<file path="config.mk">
export PLATFORM = asap7
export DESIGN_NAME = bcd_xs3_seq_flat
export DESIGN_NICKNAME = d
export VERILOG_FILES = /design/src/rtl/bcd_xs3_seq_if.sv /design/src/rtl/bcd_xs3_seq.sv /design/src/flat_wrapper.sv
export SDC_FILE = /design/constraint.sdc
export NUM_CORES = 1
export LEC_CHECK = 0
export BUFFER_PORTS_ARGS = -buffer_cell BUFx2_ASAP7_75t_R
export CAP_MARGIN = 25
export CORE_ASPECT_RATIO = 0.7
export CORE_UTILIZATION = 50
export CORNER = TC
export DETAILED_ROUTE_END_ITERATION = 7
export PLACE_DENSITY_LB_ADDON = 0.3
export SKIP_CTS_REPAIR_TIMING = 1
export SLEW_MARGIN = 20
export SYNTH_ARGS = -nofsm -noshare
export SYNTH_HDL_FRONTEND = slang
export SYNTH_SLANG_ARGS = --single-unit
</file>
<file path="constraint.sdc">
# times in ps, capacitances in fF
create_clock -name clk -period 270 [get_ports clk]
set_input_delay 40.5 -clock clk [delete_from_list [all_inputs] [get_ports clk]]
set_output_delay 40.5 -clock clk [all_outputs]
set_load 5 [all_outputs]
</file>
<file path="src/rtl/bcd_xs3_seq_if.sv">
// Handshake bundle between a BCD source and the bcd_xs3_seq converter.
// Handshake: start is a request that is taken only while idle. The result is
// valid on the single cycle that done is high, and it stays held until the
// next accepted start.
interface bcd_xs3_seq_if #(parameter int DIGITS = 4);
  logic                  start;
  logic [4*DIGITS-1:0]   bcd_in;
  logic                  busy;
  logic                  done;
  logic [4*DIGITS-1:0]   xs3_out;
  logic [DIGITS-1:0]     err_mask;
  logic                  err;
  logic [1:0]            state_dbg;

  modport master (
    output start, bcd_in,
    input  busy, done, xs3_out, err_mask, err, state_dbg
  );

  modport slave (
    input  start, bcd_in,
    output busy, done, xs3_out, err_mask, err, state_dbg
  );
endinterface

</file>
<file path="src/rtl/bcd_xs3_seq.sv">
// Multi-digit BCD to excess-3 sequencer. The digits of a word pass LSB-first
// through one shared 4-bit conversion stage, one digit per cycle.
module bcd_xs3_seq #(
  parameter int DIGITS = 4
) (
  input  logic           clk,
  input  logic           rst,
  bcd_xs3_seq_if.slave   bus
);
  localparam int IW = (DIGITS > 1) ? $clog2(DIGITS) : 1;

  typedef enum logic [1:0] {
    IDLE = 2'd0,
    CONV = 2'd1,
    DONE = 2'd2
  } state_t;

  state_t                state_q, state_d;
  logic [4*DIGITS-1:0]   word_q, word_d;
  logic [IW-1:0]         idx_q, idx_d;
  logic [4*DIGITS-1:0]   xs3_q, xs3_d;
  logic [DIGITS-1:0]     mask_q, mask_d;
  logic                  err_q, err_d;
  logic                  busy_q, busy_d;
  logic                  done_q, done_d;
  logic [3:0]            cur_digit;
  logic                  last_digit;

  assign last_digit = (idx_q == IW'(DIGITS - 1));

  always_comb begin
    state_d   = state_q;
    word_d    = word_q;
    idx_d     = idx_q;
    xs3_d     = xs3_q;
    mask_d    = mask_q;
    err_d     = err_q;
    busy_d    = busy_q;
    done_d    = 1'b0;
    cur_digit = word_q[{idx_q, 2'b00} +: 4];

    case (state_q)
      IDLE: begin
        if (bus.start) begin
          word_d  = bus.bcd_in;
          idx_d   = '0;
          xs3_d   = '0;
          mask_d  = '0;
          err_d   = 1'b0;
          busy_d  = 1'b1;
          state_d = CONV;
        end
      end
      CONV: begin
        // Non-BCD digits leave a zero slot and raise their error flag.
        if (cur_digit <= 4'd9) begin
          xs3_d[{idx_q, 2'b00} +: 4] = cur_digit + 4'd3;
        end else begin
          xs3_d[{idx_q, 2'b00} +: 4] = 4'h0;
          mask_d[idx_q]              = 1'b1;
          err_d                      = 1'b1;
        end
        if (last_digit) begin
          busy_d  = 1'b0;
          done_d  = 1'b1;
          state_d = DONE;
        end else begin
          idx_d = idx_q + 1'b1;
        end
      end
      DONE: begin
        state_d = IDLE;
      end
      default: begin
        state_d = IDLE;
      end
    endcase
  end

  always_ff @(posedge clk) begin
    if (rst) begin
      state_q <= IDLE;
      word_q  <= '0;
      idx_q   <= '0;
      xs3_q   <= '0;
      mask_q  <= '0;
      err_q   <= 1'b0;
      busy_q  <= 1'b0;
      done_q  <= 1'b0;
    end else begin
      state_q <= state_d;
      word_q  <= word_d;
      idx_q   <= idx_d;
      xs3_q   <= xs3_d;
      mask_q  <= mask_d;
      err_q   <= err_d;
      busy_q  <= busy_d;
      done_q  <= done_d;
    end
  end

  assign bus.busy      = busy_q;
  assign bus.done      = done_q;
  assign bus.xs3_out   = xs3_q;
  assign bus.err_mask  = mask_q;
  assign bus.err       = err_q;
  assign bus.state_dbg = state_q;
endmodule

</file>
<file path="src/flat_wrapper.sv">
// flat-port wrapper written by rule: the top's interface ports become plain ports
module bcd_xs3_seq_flat 
#(
  parameter int DIGITS = 4
)
  (clk, rst, bus_start, bus_bcd_in, bus_busy, bus_done, bus_xs3_out, bus_err_mask, bus_err, bus_state_dbg);
  bcd_xs3_seq_if #(.DIGITS(DIGITS)) bus_i ();
  input  logic clk;
  input  logic rst;
  input wire logic [$bits(bus_i.start)-1:0] bus_start;
  input wire logic [$bits(bus_i.bcd_in)-1:0] bus_bcd_in;
  output wire logic [$bits(bus_i.busy)-1:0] bus_busy;
  output wire logic [$bits(bus_i.done)-1:0] bus_done;
  output wire logic [$bits(bus_i.xs3_out)-1:0] bus_xs3_out;
  output wire logic [$bits(bus_i.err_mask)-1:0] bus_err_mask;
  output wire logic [$bits(bus_i.err)-1:0] bus_err;
  output wire logic [$bits(bus_i.state_dbg)-1:0] bus_state_dbg;
  assign bus_i.start = bus_start;
  assign bus_i.bcd_in = bus_bcd_in;
  assign bus_busy = bus_i.busy;
  assign bus_done = bus_i.done;
  assign bus_xs3_out = bus_i.xs3_out;
  assign bus_err_mask = bus_i.err_mask;
  assign bus_err = bus_i.err;
  assign bus_state_dbg = bus_i.state_dbg;
  bcd_xs3_seq #(.DIGITS(DIGITS)) u_core (.clk(clk), .rst(rst), .bus(bus_i));
endmodule
</file>
==> impl_metrics.tcl, run 1 <==
set metrics [dict create \
    io_buffers 43 \
    final.min_clock_period_ps 276.5 \
    cts_buffer_depth 2 \
    clk_pin_slew_ps 36 \
    grt_util_m2_pct 20.62 \
    die-area_um2 93.23 \
    drive_gt1_share_pct 46.98 \
    p_leak_nw 32.32 \
    wl_m3_um 229 \
    synth_nets 243 \
    drt-total-wl_um 577 \
    final_cells 327 \
    outcome "finished with violations" \
    hp-class "in2reg" \
    wl_m2_um 244 \
    finalSetupViolCount 8 \
    drc_errors 0 \
    seq_area_um2 12.54 \
    r2r_setup_slack_ps -7 \
    multi_input_area_um2 14.11 \
    drtPass1Iterations 4 \
    drt-vias-per-instance 6.746 \
    seq_area_frac_synth_pct 43.06 \
    fp.dieW_um 11.12 \
    rsz0062_at_grt "true" \
    cts_inserted_buffers 5 \
    clock_latency_ps 54 \
    utilization_pct 62.32 \
    fillers 321 \
    grt_use_m3_pct 12.68 \
    clock-root-buffer "BUFx2" \
    dp_hpwl_um 451.8 \
    comb_power_share_pct 24.0 \
    relSlewSlack_pct 76.36 \
    path_class "reg2reg" \
    routedWlPerCell_um 1.765 \
    pwr-share-clk_pct 24.0 \
    grt_max_degree 27 \
    worstPathArrival_ps 331 \
    grt_pass1_wl_um 938 \
    cts_tree "built" \
    initial_core_util_pct 51.68 \
    cp-start-kind "flop" \
    core_area_um2 56.34 \
    dp_cells 319 \
    max_freq_ghz 3.616 \
    ioPinCount 44 \
    m4_length_um 82 \
    grt.total_usage_pct 8.023 \
    first_global_vias 2030 \
    drv_cap 0 \
    synth_warnings 1 \
    grt_use_m4_pct 3.835 \
    powerDensity_nw_per_um2 11220 \
    p_switching_w 0.0001160 \
    worst_pin_slew_ps 75.65 \
    fin_ws_ps -6.518 \
    cp-end-kind "flop" \
    vias 2206 \
    ys_types 27 \
    htree_num_levels 2 \
    nNetsFinal 299 \
    grt.overflow.total 0 \
    synthCells 224 \
    antenna_cells 0 \
    die_y_um 8.384 \
    setup-tns-final_ps -43.84 \
    postRouteAntennaNets 0 \
    required_ps 325 \
    final_common_cell "BUFx2" \
    finalCritPeriodShare_pct 102.4 \
    drt_iter0_drc 67 \
    synth_area_um2 29.12 \
    final_max_slew_viol_count 0 \
    finClkSkew_ps 4.398 \
    ys_ff_latch 43 \
    violations "setup timing" \
    ys.flop_type "DFFHQNx1" \
    async_flop_share_pct 0 \
    p_int_w 0.0002779 \
    layout_common_cells "BUFx2 (49), DFFHQNx1 (43), INVx1 (35)" \
    max-vdd-ir-drop_mv 4.332 \
    switching_share_pct 29.45 \
    num_rows 23 \
    critPathMaxFanout 16 \
    syn_avg_cell_area_um2 0.1300 \
    busiest_layer "M2" \
    seq_power_share_pct 52.0 \
    gp_congestion 0.5382 \
    clock-sinks 43 \
    hold_viol 0 \
    area_growth_pct 20.58 \
]
[worst max-delay path, cell delays in order (launching register included)]
cell,delay (ps)
DFFHQNx1,64
BUFx6f,29
NAND2x1,10
OA211x2,37
OR4x2,58
XNOR2x1,32
AO33x2,44
[metal layers]
metal / vias to the layer above / part of all wire, %
M1: 888 / -
M2: 1140 / 42
M3: 150 / 40
M4: 28 / 14
M5: 0 / 3.5
M6: 0 / 0
M7: - / 0
[synthesized netlist by cell type, types with 3 or more instances]
library cell | number | area (um^2)
OR2x2 | 6 | 0.5249
OA21x2 | 8 | 0.8165
INVx1 | 35 | 1.531
NOR2x1 | 10 | 0.8748
AO33x2 | 8 | 1.166
BUFx2 | 9 | 0.6561
DFFHQNx1 | 43 | 12.54
AOI21x1 | 4 | 0.4666
OR4x1 | 5 | 0.5103
AO21x1 | 6 | 0.5249
AND3x1 | 12 | 1.050
AO32x1 | 5 | 0.5832
OR3x1 | 4 | 0.3499
AND2x2 | 10 | 0.8748
BUFx3 | 3 | 0.2624
OA211x2 | 23 | 2.683
NAND2x1 | 21 | 1.837
[final cells by class]
| class | count | area share (%) |
|---|---|---|
| Sequential cell | 43 | 35.71 |
| Clock buffer | 8 | 1.910 |
| Inverter | 35 | 4.360 |
| Tap cell | 46 | 3.821 |
| Multi-Input combinational cell | 133 | 40.20 |
| Timing Repair Buffer | 62 | 14.00 |
[stage by stage]
stage	setup slack (ps)	area, um^2	hold slack [ps]	total power [W]
6_report	-6.518	35.11	11.82	0.0003939
5_1_grt	-15.29	35.11	6.903	0.0004051
4_1_cts	-8.077	34.98	10.62	0.0003924
3_5_place_dp	-4.024	34.31	65.62	0.0003053
3_3_place_gp	2.343	34.31	65.43	0.0003047
2_1_floorplan	2.397	29.12	59.90	0.0002849
[registers in the layout, indices dropped and copies added (netlist names)]
signal and count:
u_core.bus.err_mask 4, u_core.bus.state_dbg 2, u_core.word_q 16, u_core.idx_q 2, u_core.bus.done 1, u_core.bus.err 1
u_core.bus.busy 1, u_core.bus.xs3_out 16
[final timing paths]
kind	from	to	depth (start not counted)
max reg2reg	u_core.idx_q[0]	u_core.bus.xs3_out[6]	6
min reg2reg	u_core.bus.xs3_out[8]	u_core.bus.xs3_out[8]	2
min	bus_bcd_in[2]	u_core.word_q[2]	2
max	u_core.idx_q[0]	u_core.bus.xs3_out[6]	6
[power by group through the flow]
stage                     registers (W)  clock network (W)  logic [W]
after floorplan                0.000213                  0  0.0000722
after global placement         0.000213                  0  0.0000912
after detailed placement       0.000213                  0  0.0000919
after CTS                      0.000205          0.0000951  0.0000922
after global routing           0.000205           0.000101  0.0000989
final                          0.000205          0.0000945  0.0000944
[kinds of logic (layout without fill, tap and decap cells)]
family / after synthesis / count (layout) / share of synthesized area [%]
AND/OR/NAND/NOR: 73 / 73 / 22.83
AO/OA/AOI/OAI: 59 / 59 / 24.59
buffers and inverters: 48 / 105 / 8.913
flip-flops: 43 / 43 / 43.06
XOR/XNOR: 1 / 1 / 0.6009
No activity file was read; power rests on OpenSTA's default activity.
==> run 2: changes to the inputs <==
--- a/config.mk
+++ b/config.mk
@@ -8,11 +8,12 @@
 export BUFFER_PORTS_ARGS = -buffer_cell BUFx2_ASAP7_75t_R
 export CAP_MARGIN = 25
 export CORE_ASPECT_RATIO = 0.7
-export CORE_UTILIZATION = 50
+export CORE_UTILIZATION = 57
 export CORNER = TC
 export DETAILED_ROUTE_END_ITERATION = 7
 export PLACE_DENSITY_LB_ADDON = 0.3
 export SKIP_CTS_REPAIR_TIMING = 1
+export SKIP_LAST_GASP = 1
 export SLEW_MARGIN = 20
 export SYNTH_ARGS = -nofsm -noshare
 export SYNTH_HDL_FRONTEND = slang
==> constraint.sdc (replaced) <==
# times in ps, capacitances in fF
create_clock -name clk -period 330 [get_ports clk]
set_input_delay 49.5 -clock clk [delete_from_list [all_inputs] [get_ports clk]]
set_output_delay 49.5 -clock clk [all_outputs]
set_load 5 [all_outputs]
==> impl_metrics.tcl, run 2 (synthesis results as in run 1) <==
set metrics [dict create \
    relSlewSlack_pct 66.67 \
    powerDensity_nw_per_um2 9570 \
    final_max_slew_viol_count 0 \
    clock-root-buffer "BUFx2" \
    wl_m2_um 229 \
    drtPass1Iterations 4 \
    rsz0062_at_grt "false" \
    core_area_um2 48.07 \
    p_switching_w 0.00009559 \
    finClkSkew_ps 6.472 \
    placed_area_um2 32.99 \
    drt_iter0_drc 60 \
    min-delay-start "bus_bcd_in[9]" \
    cts_inserted_buffers 5 \
    routedWlPerCell_um 1.797 \
    grt_use_m4_pct 3.857 \
    grt_max_degree 27 \
    fp.dieW_um 10.54 \
    io_buffers 43 \
    r2r-end "u_core.bus.xs3_out[2]" \
    reg2reg_depth 6 \
    final.min_clock_period_ps 306.2 \
    drv_cap 0 \
    clock-sinks 43 \
    initial_core_util_pct 60.57 \
    die_y_um 7.979 \
    gp_congestion 0.5231 \
    setup-tns-final_ps 0 \
    max_stage_delay_ps 68 \
    final_cells 310 \
    drc_errors 0 \
    dp_cells 302 \
    grt_util_m2_pct 21.49 \
    path_class "reg2reg" \
    drive_gt1_share_pct 43.28 \
    path_cells "BUFx3, NAND2x1, OA211x2, OR4x1, NAND2x2, AO33x2" \
    finalCritPeriodShare_pct 92.78 \
    crit_slowest_cell "OR4x1" \
    max-vdd-ir-drop_mv 3.176 \
    p_int_w 0.0002274 \
    dp_hpwl_um 417.7 \
    outcome "finished clean" \
    grt.overflow.total 0 \
    nNetsFinal 286 \
    busiest_layer "M2" \
    postRouteAntennaNets 0 \
    p_leak_nw 30.12 \
    r2r_setup_slack_ps 24 \
    hold_path_depth 2 \
    hold_viol 0 \
    fillers 284 \
    htree_num_levels 2 \
    drt-total-wl_um 557 \
    clk_pin_slew_ps 38 \
    timing.hold.ws_ps 19.31 \
    first_global_vias 1976 \
    num_rows 21 \
    comb_power_share_pct 21.8 \
    grt_use_m3_pct 14.12 \
    die-area_um2 84.11 \
    critPathMaxFanout 20 \
    finalSetupViolCount 0 \
    cp-end-kind "flop" \
    cts_tree "built" \
    ioPinCount 44 \
    wl_m3_um 229 \
    grt_pass1_wl_um 910 \
    clock_latency_ps 57 \
    pwr-share-clk_pct 26.3 \
    antenna_cells 0 \
    crit_buf_inv 1 \
    hp-class "in2reg" \
    switching_share_pct 29.59 \
    worstReg2RegStart "u_core.idx_q[0]" \
    drt-vias-per-instance 6.997 \
    vias 2169 \
    grt.total_usage_pct 8.644 \
    layout_common_cells "BUFx2 (48), DFFHQNx1 (43), INVx1 (35)" \
    postLayoutCellArea_um2 33.75 \
    area_growth_pct 15.92 \
    cts_buffer_depth 2 \
    seq_power_share_pct 51.9 \
    final_common_cell "BUFx2" \
    m4_length_um 75 \
    worstPathArrival_ps 351 \
    required_ps 374 \
    max_freq_ghz 3.266 \
    hold_end "u_core.word_q[9]" \
    crit_family "simple AND/OR/NAND/NOR gates" \
    worst_pin_slew_ps 106.7 \
    cp-start-kind "flop" \
]
## run 2: cell count changes in the layout (fill, tap and decap cells not counted)
cell,change
AO22x1,+1
AO22x2,-1
BUFx10,+1
BUFx2,-1
BUFx3,-12
BUFx4f,-1
BUFx6f,-1
INVx3,+1
NAND2x1,+2
NAND2x2,-2
## run 2: cell type report
cell class / instances / area [um^2] / share of cell area (%)
clock buffers: 7 / 0.6853 / 2.030
inverters: 35 / 1.531 / 4.536
repair buffers: 49 / 3.718 / 11.02
well taps: 42 / 1.225 / 3.629
multi-input cells: 133 / 13.98 / 41.43
flip-flops and latches: 43 / 12.54 / 37.15
clock inverters: 1 / 0.07290 / 0.2160
## run 2: through the flow
stage / setup slack (ps) / utilization, % / power, W
floorplan: 62.40 / - / 0.0002331
global placement: 33.25 / 68.64 / 0.0002438
detailed placement: 28.47 / 68.64 / 0.0002445
CTS: 27.65 / 70.22 / 0.0003230
global route: 14.10 / 70.22 / 0.0003315
finish: 23.84 / 70.22 / 0.0003230
## run 2: worst max path at each step
stage                    startpoint                     to  slack (ps)  cells past startpoint
floorplan           u_core.idx_q[1]  u_core.bus.xs3_out[1]          62                      6
global placement    u_core.idx_q[0]  u_core.bus.xs3_out[1]          33                      6
detailed placement  u_core.idx_q[0]  u_core.bus.xs3_out[2]          28                      6
CTS                 u_core.idx_q[0]  u_core.bus.xs3_out[2]          28                      6
global route        u_core.idx_q[0]  u_core.bus.xs3_out[2]          14                      6
finish              u_core.idx_q[0]  u_core.bus.xs3_out[2]          24                      6
## run 2: per-layer routing
layer  vias to the layer above  part of all wire [%]
M1                         861                     -
M2                        1122                    41
M3                         157                    41
M4                          29                    13
M5                           0                   4.1
M6                           0                     0
M7                           -                     0
## run 2: power by group through the flow
stage                     registers, W  clock network, W  logic (W)
after floorplan               0.000174                 0  0.0000591
after global placement        0.000175                 0  0.0000692
after detailed placement      0.000175                 0  0.0000698
after CTS                     0.000168         0.0000852  0.0000701
after global routing          0.000168         0.0000899  0.0000735
final                         0.000168         0.0000850  0.0000704
